[src/rtl/mul_hilo_sequencer_if.sv]
// Handshake and array-multiplier bus for mul_hilo_sequencer.
// The slave side is the sequencer; the master side is the execute/writeback pipeline plus the array.
interface mul_hilo_sequencer_if #(
    parameter int WIDTH = 32
) ();
    logic               in_valid;
    logic               in_ready;
    logic [WIDTH-1:0]   op_a;
    logic [WIDTH-1:0]   op_b;
    logic               is_signed;
    logic               flush;
    logic [WIDTH-1:0]   mul_a;
    logic [WIDTH-1:0]   mul_b;
    logic [2*WIDTH-1:0] mul_p;
    logic               out_valid;
    logic               out_ready;
    logic [WIDTH-1:0]   hi;
    logic [WIDTH-1:0]   lo;
    logic               busy;

    modport slave (
        input  in_valid, op_a, op_b, is_signed, flush, mul_p, out_ready,
        output in_ready, mul_a, mul_b, out_valid, hi, lo, busy
    );

    modport master (
        output in_valid, op_a, op_b, is_signed, flush, mul_p, out_ready,
        input  in_ready, mul_a, mul_b, out_valid, hi, lo, busy
    );
endinterface

[src/rtl/mul_hilo_sequencer.sv]
// Sequencer around a combinational array multiplier: takes signed/unsigned operands,
// feeds magnitudes to the array, waits SETTLE_CYCLES edges, then sign-corrects into HI/LO.
module mul_hilo_sequencer #(
    parameter int WIDTH         = 32,
    parameter int SETTLE_CYCLES = 2
) (
    input  logic                 clk,
    input  logic                 rst_n,
    mul_hilo_sequencer_if.slave  bus
);
    localparam int                 MSB      = WIDTH - 1;
    localparam logic [3:0]         CNT_LAST = 4'(SETTLE_CYCLES - 1);
    localparam logic [WIDTH-1:0]   ONE_OP   = WIDTH'(1);
    localparam logic [2*WIDTH-1:0] ONE_PROD = (2*WIDTH)'(1);

    typedef enum logic [1:0] {
        ST_IDLE = 2'd0,
        ST_WAIT = 2'd1,
        ST_DONE = 2'd2
    } state_t;

    state_t             r_state;
    logic [3:0]         r_cnt;
    logic               r_neg;
    logic [WIDTH-1:0]   r_mul_a;
    logic [WIDTH-1:0]   r_mul_b;
    logic [WIDTH-1:0]   r_hi;
    logic [WIDTH-1:0]   r_lo;
    logic               r_out_valid;
    logic               r_busy;
    logic               r_in_ready;

    logic               w_a_neg;
    logic               w_b_neg;
    logic [WIDTH-1:0]   w_mag_a;
    logic [WIDTH-1:0]   w_mag_b;
    logic [2*WIDTH-1:0] w_prod_fixed;

    // The most negative value negates to itself, which read unsigned is its true magnitude.
    assign w_a_neg      = bus.is_signed & bus.op_a[MSB];
    assign w_b_neg      = bus.is_signed & bus.op_b[MSB];
    assign w_mag_a      = w_a_neg ? (~bus.op_a + ONE_OP) : bus.op_a;
    assign w_mag_b      = w_b_neg ? (~bus.op_b + ONE_OP) : bus.op_b;
    assign w_prod_fixed = r_neg ? (~bus.mul_p + ONE_PROD) : bus.mul_p;

    always_ff @(posedge clk or negedge rst_n) begin
        if (!rst_n) begin
            r_state     <= ST_IDLE;
            r_cnt       <= 4'd0;
            r_neg       <= 1'b0;
            r_mul_a     <= '0;
            r_mul_b     <= '0;
            r_hi        <= '0;
            r_lo        <= '0;
            r_out_valid <= 1'b0;
            r_busy      <= 1'b0;
            r_in_ready  <= 1'b1;
        end else if (bus.flush) begin
            // Abort wins over everything; HI/LO and the array inputs keep their values.
            r_state     <= ST_IDLE;
            r_cnt       <= 4'd0;
            r_out_valid <= 1'b0;
            r_busy      <= 1'b0;
            r_in_ready  <= 1'b1;
        end else begin
            case (r_state)
                ST_IDLE: begin
                    if (bus.in_valid) begin
                        r_mul_a    <= w_mag_a;
                        r_mul_b    <= w_mag_b;
                        r_neg      <= w_a_neg ^ w_b_neg;
                        r_cnt      <= 4'd0;
                        r_state    <= ST_WAIT;
                        r_busy     <= 1'b1;
                        r_in_ready <= 1'b0;
                    end
                end
                ST_WAIT: begin
                    if (r_cnt == CNT_LAST) begin
                        {r_hi, r_lo} <= w_prod_fixed;
                        r_out_valid  <= 1'b1;
                        r_state      <= ST_DONE;
                    end else begin
                        r_cnt <= r_cnt + 4'd1;
                    end
                end
                ST_DONE: begin
                    if (bus.out_ready) begin
                        r_out_valid <= 1'b0;
                        r_state     <= ST_IDLE;
                        r_busy      <= 1'b0;
                        r_in_ready  <= 1'b1;
                    end
                end
                default: begin
                    r_state     <= ST_IDLE;
                    r_out_valid <= 1'b0;
                    r_busy      <= 1'b0;
                    r_in_ready  <= 1'b1;
                end
            endcase
        end
    end

    assign bus.in_ready  = r_in_ready;
    assign bus.mul_a     = r_mul_a;
    assign bus.mul_b     = r_mul_b;
    assign bus.out_valid = r_out_valid;
    assign bus.hi        = r_hi;
    assign bus.lo        = r_lo;
    assign bus.busy      = r_busy;
endmodule

[src/flat_wrapper.sv]
// flat-port wrapper written by rule: the top's interface ports become plain ports
module mul_hilo_sequencer_flat 
#(
    parameter int WIDTH         = 32,
    parameter int SETTLE_CYCLES = 2
)
  (clk, rst_n, bus_in_valid, bus_op_a, bus_op_b, bus_is_signed, bus_flush, bus_mul_p, bus_out_ready, bus_in_ready, bus_mul_a, bus_mul_b, bus_out_valid, bus_hi, bus_lo, bus_busy);
  mul_hilo_sequencer_if #(.WIDTH(WIDTH)) bus_i ();
  input  logic clk;
  input  logic rst_n;
  input wire logic [$bits(bus_i.in_valid)-1:0] bus_in_valid;
  input wire logic [$bits(bus_i.op_a)-1:0] bus_op_a;
  input wire logic [$bits(bus_i.op_b)-1:0] bus_op_b;
  input wire logic [$bits(bus_i.is_signed)-1:0] bus_is_signed;
  input wire logic [$bits(bus_i.flush)-1:0] bus_flush;
  input wire logic [$bits(bus_i.mul_p)-1:0] bus_mul_p;
  input wire logic [$bits(bus_i.out_ready)-1:0] bus_out_ready;
  output wire logic [$bits(bus_i.in_ready)-1:0] bus_in_ready;
  output wire logic [$bits(bus_i.mul_a)-1:0] bus_mul_a;
  output wire logic [$bits(bus_i.mul_b)-1:0] bus_mul_b;
  output wire logic [$bits(bus_i.out_valid)-1:0] bus_out_valid;
  output wire logic [$bits(bus_i.hi)-1:0] bus_hi;
  output wire logic [$bits(bus_i.lo)-1:0] bus_lo;
  output wire logic [$bits(bus_i.busy)-1:0] bus_busy;
  assign bus_i.in_valid = bus_in_valid;
  assign bus_i.op_a = bus_op_a;
  assign bus_i.op_b = bus_op_b;
  assign bus_i.is_signed = bus_is_signed;
  assign bus_i.flush = bus_flush;
  assign bus_i.mul_p = bus_mul_p;
  assign bus_i.out_ready = bus_out_ready;
  assign bus_in_ready = bus_i.in_ready;
  assign bus_mul_a = bus_i.mul_a;
  assign bus_mul_b = bus_i.mul_b;
  assign bus_out_valid = bus_i.out_valid;
  assign bus_hi = bus_i.hi;
  assign bus_lo = bus_i.lo;
  assign bus_busy = bus_i.busy;
  mul_hilo_sequencer #(.WIDTH(WIDTH), .SETTLE_CYCLES(SETTLE_CYCLES)) u_core (.clk(clk), .rst_n(rst_n), .bus(bus_i));
endmodule
[config.mk]
export PLATFORM = ihp-sg13g2
export DESIGN_NAME = mul_hilo_sequencer_flat
export DESIGN_NICKNAME = d
export VERILOG_FILES = /design/src/rtl/mul_hilo_sequencer_if.sv /design/src/rtl/mul_hilo_sequencer.sv /design/src/flat_wrapper.sv
export SDC_FILE = /design/constraint.sdc
export NUM_CORES = 1
export LEC_CHECK = 0
export BUFFER_PORTS_ARGS = -buffer_cell sg13g2_buf_4
export CAP_MARGIN = 20
export CORE_ASPECT_RATIO = 0.9
export CORE_MARGIN = 22
export CORE_UTILIZATION = 54
export CTS_BUF_LIST = sg13g2_buf_4
export DETAILED_ROUTE_END_ITERATION = 10
export GPL_TIMING_DRIVEN = 1
export PLACE_DENSITY = 0.84
export SYNTH_ARGS = -nofsm -noshare
export SYNTH_HDL_FRONTEND = slang
export SYNTH_SLANG_ARGS = --single-unit
export TNS_END_PERCENT = 30
[constraint.sdc]
create_clock -name clk -period 2.4 [get_ports clk]
set_clock_uncertainty 0.2 [all_clocks]
set_input_delay 0.48 -clock clk [delete_from_list [all_inputs] [get_ports clk]]
set_output_delay 0.48 -clock clk [all_outputs]
set_load 0.03 [all_outputs]
# Yosys cells after proc, flatten, opt, wreduce, memory -nomap -nowiden

Index checks and enable logic that the tools add are counted.

Register bits: 138
Input bits: 134
Output and inout port bits: 131

$add $sub $neg: 4
Equal/unequal tests: 9
Multiplexer cells: 23
Bitwise gates (word level): 7
Reduce and logical (&&, ||, !) cells: 8

Operator list:

| cell                  | number |
|---|---|
| $add 32x1->32 const B | 2 |
| $add 64x1->64 const B | 1 |
| $mux 32               | 2 |
| $mux 64               | 1 |
| $not 32->32           | 2 |
| $not 64->64           | 1 |
| $reduce_and 3->1      | 6 |
| $mux 4                | 3 |
| $ne 3x3->1 const B    | 3 |
| $pmux 1 s3            | 3 |
| $mux 1                | 8 |
| $mux 2                | 4 |
| $pmux 4 s2            | 1 |
| $pmux 2 s3            | 1 |
| $add 4x1->4 const B   | 1 |
| $eq 4x1->1 const B    | 1 |
| $ne 2x2->1 const B    | 2 |
| $ne 3x2->1 const B    | 1 |
| $reduce_bool 3->1     | 1 |
| $and 1x1->1           | 2 |
| $eq 2x1->1 const B    | 1 |
| $eq 2x2->1 const B    | 1 |
| $logic_not 2->1       | 1 |
| $not 1->1             | 1 |
| $xor 1x1->1           | 1 |

# Logic depth before layout (Yosys ltp)

Gate-level depths: netlist of the first run.

Depth in word-level cells: 4
Depth in mapped cells: 8
Depth with buffers taken out: 6

# Worst setup path before layout of the first run

No wires, ideal clock.

Path type: input -> register
Start: input port bus_mul_p[1]
End: register u_core.r_hi[0] (netlist: u_core.bus.hi[0])
Arrival time: 1.607 ns
Required time: 2.077 ns
Path slack: 0.469 ns
Cell stages on the path: 8
Buffers on the path: 2
Cell sequence: or4_1 -> buf_4 -> nor4_2 -> buf_8 -> nand4_1 -> o21ai_1 -> xor2_1 -> o21ai_1

Cells in the longest elaborated chain, start to end: 3

RTL lines:

| item                 | line                     | text |
|---|---|---|
| start, declared      | flat_wrapper.sv:16       | `input wire logic [$bits(bus_i.mul_p)-1:0] bus_mul_p;` |
| $not 64->64          | mul_hilo_sequencer.sv:44 | `assign w_prod_fixed = r_neg ? (~bus.mul_p + ONE_PROD) : bus.mul_p;` |
| $add 64x1->64        | mul_hilo_sequencer.sv:44 |  |
| $mux 64              | mul_hilo_sequencer.sv:44 |  |
| end signal, assigned | mul_hilo_sequencer.sv:80 | `{r_hi, r_lo} <= w_prod_fixed;` |
| end, declared        | mul_hilo_sequencer.sv:27 | `logic [WIDTH-1:0] r_hi;` |

No other way between the ends.
A chain may end at the register's enable or synchronous reset.

# Worst setup path in the final report of the first run

Start: input port bus_mul_p[15]
End: register u_core.r_hi[14] (netlist: u_core.bus.hi[14])

The elaborated chain is that of the path after synthesis.

==> impl_metrics.json, run 1 <==
{
  "dr_wl_metal3_mm": 16.5,
  "required_ns": 2.46,
  "crit_path_start_kind": "primary input",
  "period_needed_ns": 1.87,
  "synth-simple-area-share": 0.198,
  "timing.rr.start": "u_core.r_cnt[0]$_DFFE_PN0P_",
  "hold_path_startpoint": "bus_flush",
  "r2r_slack_ns": 0.70,
  "wl_metal2_mm": 17.7,
  "ir_worst_vdd_uv": 6100,
  "fin_setup_tns_ns": 0,
  "synth-compound-area-share": 0.145,
  "rr_worst_depth": 6,
  "path_cells": "buf_4, nor4_1, and4_1, nand4_1, buf_1, o21ai_1, xor2_1, o21ai_1",
  "chipWidth_um": 215,
  "nets": 1390,
  "cts_tree": "built",
  "synth_comb_area_leader": "simple AND/OR/NAND/NOR gates",
  "syn_area_um2": 14200,
  "crit_end": "u_core.bus.hi[14]$_DFFE_PN0P_",
  "via_per_inst": 5.95,
  "rsz0062_at_grt": "false",
  "drive_above_1_share": 0.254,
  "wl_metal4_mm": 1.04,
  "grt_max_degree": 17,
  "n_antenna_cell": 0,
  "clockBufferDepth": 3,
  "io_pins": 265,
  "clockRootBuffer": "buf_4",
  "syn_nets": 1039,
  "powerDensity_nw_per_um2": 426,
  "post_cts_resized": 0,
  "slew_violations": 0,
  "status": "finished, violations left",
  "antenna_found_initial": 0,
  "clock-sinks": 138,
  "hold_class": "primary input to flip-flop",
  "vias": 7523,
  "postCtsSetupBuffers": 0,
  "final_area_um2": 19100,
  "start_util": 0.551,
  "place_inst": 1205,
  "path_max_fanout": 8,
  "dp_hpwl_mm": 29.4,
  "final_antenna_net_count": 0,
  "ys_ff_latch": 138,
  "setup_viol": 0,
  "hold_viol": 0,
  "place_congestion": 0.609,
  "clk_pin_slew_ns": 0.04,
  "crit_path_frequent_cell": "o21ai_1",
  "area_growth_syn_to_layout_pct": 33.8,
  "synth_xor_area_frac": 0.126,
  "tightest_slew_ns": 0.478,
  "synth_cell_type_count": 30,
  "cts_made_buffers": 49,
  "ys.flop_type": "dfrbpq_1",
  "p_clk_frac": 0.169,
  "htree_levels": 5,
  "grt_pass1_vias": 7577,
  "syn_avg_cell_area_um2": 15.7,
  "combPwrFrac": 0.301,
  "insertion_delay_ns": 0.38,
  "drv_fanout": 1,
  "synth_mux_area_frac": 0.0140,
  "critPathArrivalTime_ns": 1.93,
  "synth-seq-area-share": 0.475,
  "cp-end-kind": "flip-flop",
  "remaining_drc_errors": 0,
  "p_seq_frac": 0.530,
  "switchingPower_uw": 2250,
  "swShare": 0.278,
  "core_um2": 25800,
  "max_slew_margin": 0.810,
  "crit_start": "bus_mul_p[15]",
  "dpl-instance-area_um2": 18300,
  "failed_checks": "fanout limit",
  "syn_inst": 905,
  "die_h_um": 198,
  "finalNonFillerCells": 1264,
  "drt-total-wl_mm": 35.2,
  "cpPeakStageDelay_ns": 0.32,
  "fp-row-count": 40,
  "fmax_mhz": 534,
  "port_buffers": 264,
  "hold_buffers": 0,
  "critPathKind": "primary input to flip-flop",
  "power.internal_uw": 5850,
  "taps": 0,
  "grt_usage": 0.109,
  "drv_cap": 0,
  "p_leak_uw": 0.572,
  "cp_slowest_cell": "and4_1",
  "min_period_over_period": 0.781,
  "grt_pass1_wl_mm": 52.7,
  "die-area_um2": 42600,
  "drt_iter0_drc": 383,
  "r2r-end": "u_core.bus.lo[27]$_DFFE_PN0P_",
  "drt_pass1_iterations": 4,
  "ys.warnings.count": 1,
  "wl_per_cell_um": 27.9,
  "grt_overflow": 0
}
-- layout by cell type, fill, tap and decap left out, drive strengths merged --
master,count
inv,28
nor4,18
nand3b,6
xnor2,54
nor3,21
or2,15
a21o,5
and2,6
or4,10
a21oi,57
nand4,11
o21ai,161
a22oi,2
and3,1
nor2b,3
nand3,13
xor2,70
nand2b,12
mux2,11
buf,411
nand2,132
nor2,72
dfrbpq,138
and4,3
or3,4
-- cells in the mapped netlist (all sizes together), types with 13 or more instances --
| library cell | n | area [um^2] |
|---|---|---|
| o21ai | 161 | 1460 |
| dfrbpq | 138 | 6760 |
| nand2 | 132 | 958 |
| nor2 | 72 | 523 |
| xor2 | 70 | 1020 |
| buf | 62 | 497 |
| a21oi | 57 | 517 |
| xnor2 | 54 | 784 |
| nor3 | 21 | 205 |
| inv | 18 | 98.0 |
| nor4 | 18 | 240 |
| or2 | 15 | 136 |
| nand3 | 13 | 118 |
-- through the flow --
step                 util  setup WS, ns  hold slack (ns)  power (uW)
finish              0.737         0.527           0.0550        8110
global route        0.737         0.446           0.0124        8460
CTS                 0.737         0.545           0.0372        8160
detailed placement  0.708         0.134           0.0787        6790
global placement    0.708         0.178           0.0748        6740
floorplan               -         0.469           0.0839        5470
-- cells by family after synthesis --
kind of cell,after synthesis
compound gates,225
simple gates,327
mux,11
buf+inv,80
flops,138
xor+xnor,124
-- how the worst min path moves through the flow --
| stage | to | slack [ns] | cells after the start |
|---|---|---|---|
| 2_1_floorplan | u_core.bus.in_ready$_DFFE_PN1P_ | 0.08 | 2 |
| 3_3_place_gp | u_core.bus.hi[22]$_DFFE_PN0P_ | 0.07 | 2 |
| 3_5_place_dp | u_core.bus.mul_b[30]$_DFFE_PN0P_ | 0.08 | 2 |
| 4_1_cts | u_core.bus.in_ready$_DFFE_PN1P_ | 0.04 | 2 |
| 5_1_grt | u_core.bus.in_ready$_DFFE_PN1P_ | 0.01 | 2 |
| 6_report | u_core.r_state[1]$_DFFE_PN0P_ | 0.05 | 2 |
-- critical path, delay by kind of cell --
kind,cells,cell delay (ns)
XOR/XNOR,1,0.14
AO/OA/AOI/OAI,2,0.21
AND/OR/NAND/NOR,3,0.84
buffers and inverters,2,0.27
-- power by group through the flow --
| stage | Combinational, uW | Sequential, uW | Clock, uW |
|---|---|---|---|
| 4_1_cts | 2480 | 4300 | 1380 |
| 3_3_place_gp | 2430 | 4310 | 0 |
| 6_report | 2440 | 4290 | 1370 |
| 2_1_floorplan | 603 | 4870 | 0 |
| 5_1_grt | 2630 | 4340 | 1490 |
| 3_5_place_dp | 2470 | 4320 | 0 |
-- final cells by class --
class	instances	area [um^2]
clock inverter	10	54.4
timing repair buffer	362	4550
inverter	18	98.0
sequential	138	6760
multi-input combinational	687	6880
fill	1161	6790
clock buffer	49	711
-- routing by layer --
layer / global-route usage / share of wire / up-vias
Metal1: - / - / 3882
Metal3: 0.181 / 0.47 / 173
Metal5: 0 / 0.00099 / -
Metal4: 0.00449 / 0.029 / 2
Metal2: 0.260 / 0.50 / 3466
-- sequential cells by signal, summed over array words and instances, names as in the netlist --
signal,cells
u_core.bus.hi,32
u_core.r_state,2
u_core.bus.in_ready,1
u_core.bus.mul_a,32
u_core.bus.mul_b,32
u_core.bus.out_valid,1
u_core.r_neg,1
u_core.bus.busy,1
u_core.bus.lo,32
u_core.r_cnt,4
Note: power is estimated with default switching activity, not from simulation.
==> run 2: changes to the inputs <==
--- a/config.mk
+++ b/config.mk
@@ -9,11 +9,11 @@
 export CAP_MARGIN = 20
 export CORE_ASPECT_RATIO = 0.9
 export CORE_MARGIN = 22
-export CORE_UTILIZATION = 54
+export CORE_UTILIZATION = 49
 export CTS_BUF_LIST = sg13g2_buf_4
 export DETAILED_ROUTE_END_ITERATION = 10
 export GPL_TIMING_DRIVEN = 1
-export PLACE_DENSITY = 0.84
+export PLACE_DENSITY = 0.8
 export SYNTH_ARGS = -nofsm -noshare
 export SYNTH_HDL_FRONTEND = slang
 export SYNTH_SLANG_ARGS = --single-unit
==> constraint.sdc (replaced) <==
create_clock -name clk -period 1.55 [get_ports clk]
set_clock_uncertainty 0.2 [all_clocks]
set_input_delay 0.31 -clock clk [delete_from_list [all_inputs] [get_ports clk]]
set_output_delay 0.31 -clock clk [all_outputs]
set_load 0.03 [all_outputs]
==> impl_metrics.json, run 2 (same netlist as run 1, synthesis figures left out) <==
{
  "io_pins": 265,
  "hold_ws_ns": 0.0267,
  "max_slew_margin": 0.896,
  "cts_made_buffers": 49,
  "chipWidth_um": 224,
  "tightest_slew_ns": 0.261,
  "regArea_um2": 6760,
  "multi_input_area_um2": 6920,
  "grt_usage": 0.112,
  "start_util": 0.499,
  "drv_fanout": 1,
  "area_growth_syn_to_layout_pct": 50.8,
  "fp-row-count": 42,
  "place_congestion": 0.612,
  "rr_worst_depth": 7,
  "drt_iter0_drc": 452,
  "insertion_delay_ns": 0.38,
  "hold_path_startpoint": "bus_mul_p[58]",
  "r2r-end": "u_core.bus.mul_a[2]$_DFFE_PN0P_",
  "crit_path_start_kind": "primary input",
  "taps": 0,
  "via_per_inst": 5.74,
  "drive_above_1_share": 0.261,
  "hold_viol": 0,
  "vias": 8478,
  "die_h_um": 206,
  "fin_setup_tns_ns": 0,
  "remaining_drc_errors": 0,
  "critPathKind": "primary input to flip-flop",
  "failed_checks": "fanout limit",
  "p_leak_uw": 0.634,
  "antenna_found_initial": 0,
  "required_ns": 1.60,
  "clk_pin_slew_ns": 0.04,
  "grt_pass1_wl_mm": 59.4,
  "critPathArrivalTime_ns": 1.58,
  "hold_depth": 4,
  "nets": 1602,
  "fmax_mhz": 653,
  "dp_hpwl_mm": 31.1,
  "finalNonFillerCells": 1476,
  "layout_common_cells": "buf_4, buf_1, o21ai_1, dfrbpq_1, nand2_1",
  "clockRootBuffer": "buf_4",
  "fillers": 1203,
  "final_antenna_net_count": 0,
  "place_inst": 1359,
  "grt_overflow": 0,
  "grt_max_degree": 17,
  "status": "finished, violations left",
  "hold_class": "primary input to flip-flop",
  "grt_pass1_vias": 8391,
  "ir_worst_vdd_uv": 7550,
  "period_needed_ns": 1.53,
  "clock-sinks": 138,
  "cp-end-kind": "flip-flop",
  "htree_levels": 5,
  "die-area_um2": 46000,
  "wl_per_cell_um": 27.3,
  "drv_cap": 0,
  "port_buffers": 264,
  "slew_violations": 0,
  "powerDensity_nw_per_um2": 597,
  "mostFrequentLayoutCell": "buf_4",
  "cts_tree": "built",
  "min_period_over_period": 0.988,
  "r2r_slack_ns": 0.13,
  "path_max_fanout": 7,
  "drt_pass1_iterations": 5,
  "core_um2": 28500,
  "timing.rr.start": "u_core.r_state[1]$_DFFE_PN0P_",
  "n_antenna_cell": 0,
  "setup_viol": 0,
  "drt-total-wl_mm": 40.4,
  "clockBufferDepth": 3,
  "min_to": "u_core.bus.hi[26]$_DFFE_PN0P_"
}
-- run 2: changes by cell type in the layout (fill, tap and decap cells not counted) --
cell	delta
buf_4	+14
nor4_2	+1
dlygate4sd2_1	+4
nor2_2	+3
buf_1	+96
buf_8	+9
buf_2	+34
nor2_1	-3
a21oi_1	-3
a21oi_2	+3
dlygate4sd3_1	+55
nor4_1	-1
-- run 2: worst max path at each step --
stage	to	start
after floorplan	u_core.bus.lo[25]$_DFFE_PN0P_	bus_mul_p[1]
after global placement	u_core.bus.hi[14]$_DFFE_PN0P_	bus_mul_p[10]
after detailed placement	u_core.bus.hi[12]$_DFFE_PN0P_	bus_mul_p[1]
after CTS	u_core.bus.mul_a[28]$_DFFE_PN0P_	bus_op_a[9]
after global routing	u_core.bus.mul_a[31]$_DFFE_PN0P_	bus_op_a[12]
final	u_core.bus.mul_a[27]$_DFFE_PN0P_	bus_op_a[12]
-- run 2: where the power goes --
| part | internal [uW] | switching [uW] |
|---|---|---|
| sequential | 6230 | 430 |
| combinational | 1810 | 2220 |
| clock | 1170 | 964 |
| total | 9210 | 3610 |
-- run 2: stage by stage --
stage / power (uW) / cell area (um^2) / util / setup slack (ns)
finish: 12800 / 21500 / 0.753 / 0.0179
global route: 13400 / 21500 / 0.753 / -0.00390
CTS: 12800 / 21300 / 0.748 / 0.0193
detailed placement: 10600 / 19700 / 0.692 / -0.325
global placement: 10500 / 19700 / 0.692 / -0.303
floorplan: 8480 / 14200 / - / -0.188
-- run 2: area by class of cell --
class | instances | share of cell area
Sequential cell | 138 | 0.315
Multi-Input combinational cell | 687 | 0.322
Timing Repair Buffer | 574 | 0.323
Clock buffer | 49 | 0.0331
Clock inverter | 10 | 0.00254
Inverter | 18 | 0.00456
-- run 2: per-layer routing --
layer / part of all wire / routed length, um / track usage / up-vias
Metal5: 0 / 0 / 0 / -
Metal2: 0.53 / 21400 / 0.283 / 3941
Metal4: 0.033 / 1350 / 0.00223 / 0
Metal3: 0.44 / 17600 / 0.177 / 227
Metal1: - / - / - / 4310
-- run 2: repair_timing --
item	CTS	global route
hold endpoints to repair	49	14
hold buffers	48	11
gates resized for setup	0	13
setup buffers	3	0
pin swaps	0	6
endpoints found under the setup margin	5	13
-- run 2: critical path, cell delays in order --
cell and delay [ns]:
dlygate4sd3_1 0.38, buf_4 0.09, or4_1 0.23, nor4_2 0.15, buf_4 0.15, a21oi_1 0.08
xnor2_1 0.11, o21ai_1 0.08
==> run 3: changes to the inputs <==
--- a/config.mk
+++ b/config.mk
@@ -9,11 +9,11 @@
 export CAP_MARGIN = 20
 export CORE_ASPECT_RATIO = 0.9
 export CORE_MARGIN = 22
-export CORE_UTILIZATION = 49
+export CORE_UTILIZATION = 58
 export CTS_BUF_LIST = sg13g2_buf_4
 export DETAILED_ROUTE_END_ITERATION = 10
 export GPL_TIMING_DRIVEN = 1
-export PLACE_DENSITY = 0.8
+export PLACE_DENSITY = 0.89
 export SYNTH_ARGS = -nofsm -noshare
 export SYNTH_HDL_FRONTEND = slang
 export SYNTH_SLANG_ARGS = --single-unit
==> constraint.sdc (replaced) <==
create_clock -name clk -period 2 [get_ports clk]
set_clock_uncertainty 0.2 [all_clocks]
set_input_delay 0.4 -clock clk [delete_from_list [all_inputs] [get_ports clk]]
set_output_delay 0.4 -clock clk [all_outputs]
set_load 0.03 [all_outputs]
==> impl_metrics.json, run 3 (same netlist as run 1, synthesis figures left out) <==
{
  "status": "finished, violations left",
  "failed_checks": "fanout limit, setup timing",
  "required_ns": 2.07,
  "n_antenna_cell": 0,
  "htree_levels": 5,
  "post_cts_resized": 0,
  "grt_usage": 0.120,
  "path_max_fanout": 6,
  "drt-total-wl_mm": 39.2,
  "critPathArrivalTime_ns": 2.11,
  "chipWidth_um": 209,
  "port_buffers": 264,
  "setup_viol": 11,
  "hold_ws_ns": 0.0139,
  "remaining_drc_errors": 0,
  "fmax_mhz": 490,
  "via_per_inst": 6.11,
  "period_needed_ns": 2.04,
  "hold_viol": 0,
  "hold_class": "primary input to flip-flop",
  "drt_iter0_drc": 597,
  "crit_path_start_kind": "primary input",
  "slew_violations": 0,
  "nets": 1444,
  "cp_slowest_cell": "dlygate4sd3_1",
  "powerDensity_nw_per_um2": 497,
  "layout_common_cells": "buf_4, o21ai_1, dfrbpq_1, nand2_1, buf_1",
  "antenna_found_initial": 0,
  "insertion_delay_ns": 0.39,
  "finalNonFillerCells": 1318,
  "place_congestion": 0.609,
  "grt_pass1_wl_mm": 55.0,
  "clockRootBuffer": "buf_4",
  "cpPeakStageDelay_ns": 0.36,
  "clock-sinks": 138,
  "critPathKind": "primary input to flip-flop",
  "ir_worst_vdd_uv": 4630,
  "cts_tree": "built",
  "max_slew_margin": 0.853,
  "taps": 0,
  "final_antenna_net_count": 0,
  "core_um2": 24300,
  "drive_above_1_share": 0.253,
  "setup_ws_ns": -0.0393,
  "io_pins": 265,
  "fp-row-count": 39,
  "clockBufferDepth": 3,
  "tightest_slew_ns": 0.369,
  "clk_pin_slew_ns": 0.05,
  "min_period_over_period": 1.02,
  "area_growth_syn_to_layout_pct": 39.1,
  "wl_per_cell_um": 29.7,
  "cts_made_buffers": 49,
  "grt_pass1_vias": 7610,
  "finalPower_uw": 9850,
  "place_inst": 1224,
  "fin_setup_tns_ns": -0.204,
  "grt_max_degree": 17,
  "drt_pass1_iterations": 4,
  "dp_hpwl_mm": 29.9,
  "start_util": 0.587,
  "die-area_um2": 40300,
  "cp-end-kind": "flip-flop",
  "grt_overflow": 0,
  "p_leak_uw": 0.458,
  "vias": 8057,
  "path_cells": "dlygate4sd3_1, buf_4, nor4_1, nand3_1, buf_1, nor3_2, a21oi_1, xnor2_1, o21ai_1",
  "mostFrequentLayoutCell": "buf_4",
  "die_h_um": 193,
  "drv_cap": 0,
  "drv_fanout": 1
}
[run 3: changes by cell type in the layout (fill, tap and decap cells not counted), sizes merged]
cell | before | now
buf | 564 | 433
dlygate4sd3 | 55 | 32
dlygate4sd2 | 4 | 0
[run 3: area by class of cell]
class	count	area (um^2)
Multi-Input combinational cell	687	6880
Sequential cell	138	6760
Fill cell	912	4470
Timing Repair Buffer	416	5300
Clock buffer	49	711
Inverter	18	98.0
Clock inverter	10	54.4
[run 3: metrics by stage]
| stage | utilization | worst slack, ns | instance area, um^2 |
|---|---|---|---|
| 2_1_floorplan | - | 0.149 | 14200 |
| 3_3_place_gp | 0.762 | -0.0245 | 18500 |
| 3_5_place_dp | 0.762 | -0.0625 | 18500 |
| 4_1_cts | 0.797 | 0.0514 | 19300 |
| 5_1_grt | 0.816 | -0.129 | 19800 |
| 6_report | 0.816 | -0.0393 | 19800 |
[run 3: path summary, 6_finish.rpt]
path                                         startpoint                                to  slack (ns)  cells after the start
setup / recovery                            bus_op_b[7]  u_core.bus.mul_b[18]$_DFFE_PN0P_       -0.04                      9
hold / removal                              bus_op_a[4]   u_core.bus.mul_a[4]$_DFFE_PN0P_        0.01                      3
setup reg to reg            u_core.r_cnt[0]$_DFFE_PN0P_     u_core.bus.hi[21]$_DFFE_PN0P_        0.29                      6
hold reg to reg            u_core.bus.hi[0]$_DFFE_PN0P_      u_core.bus.hi[0]$_DFFE_PN0P_        0.08                      2
max in group asynchronous                         rst_n     u_core.bus.lo[31]$_DFFE_PN0P_        1.00                      4
min in group asynchronous                         rst_n  u_core.bus.mul_a[21]$_DFFE_PN0P_        0.14                      2
[run 3: power by group]
part	internal [uW]	switching, uW	total, uW
registers	4830	329	5160
logic	1330	1700	3030
clock network	908	758	1670
total	7070	2780	9850
[run 3: critical path, delay by kind of cell]
kind	cells	cell delay, ns
buffers and inverters	3	0.62
AO/OA/AOI/OAI	2	0.23
XOR/XNOR	1	0.12
AND/OR/NAND/NOR	3	0.74
[run 3: what timing repair did]
| action | 4_1_cts | 5_1_grt |
|---|---|---|
| setup buffers | 0 | 3 |
| endpoints found under the setup margin | 0 | 6 |
| hold buffers | 5 | 27 |
| endpoints found under the hold margin | 8 | 27 |
[run 3: metal layers]
metal | wire length, um | share of wire | up-vias | GRT usage
Metal1 | - | - | 3993 | -
Metal4 | 2040 | 0.052 | 4 | 0.00101
Metal5 | 7 | 0.00018 | - | 0
Metal3 | 17000 | 0.43 | 327 | 0.187
Metal2 | 20100 | 0.51 | 3733 | 0.306
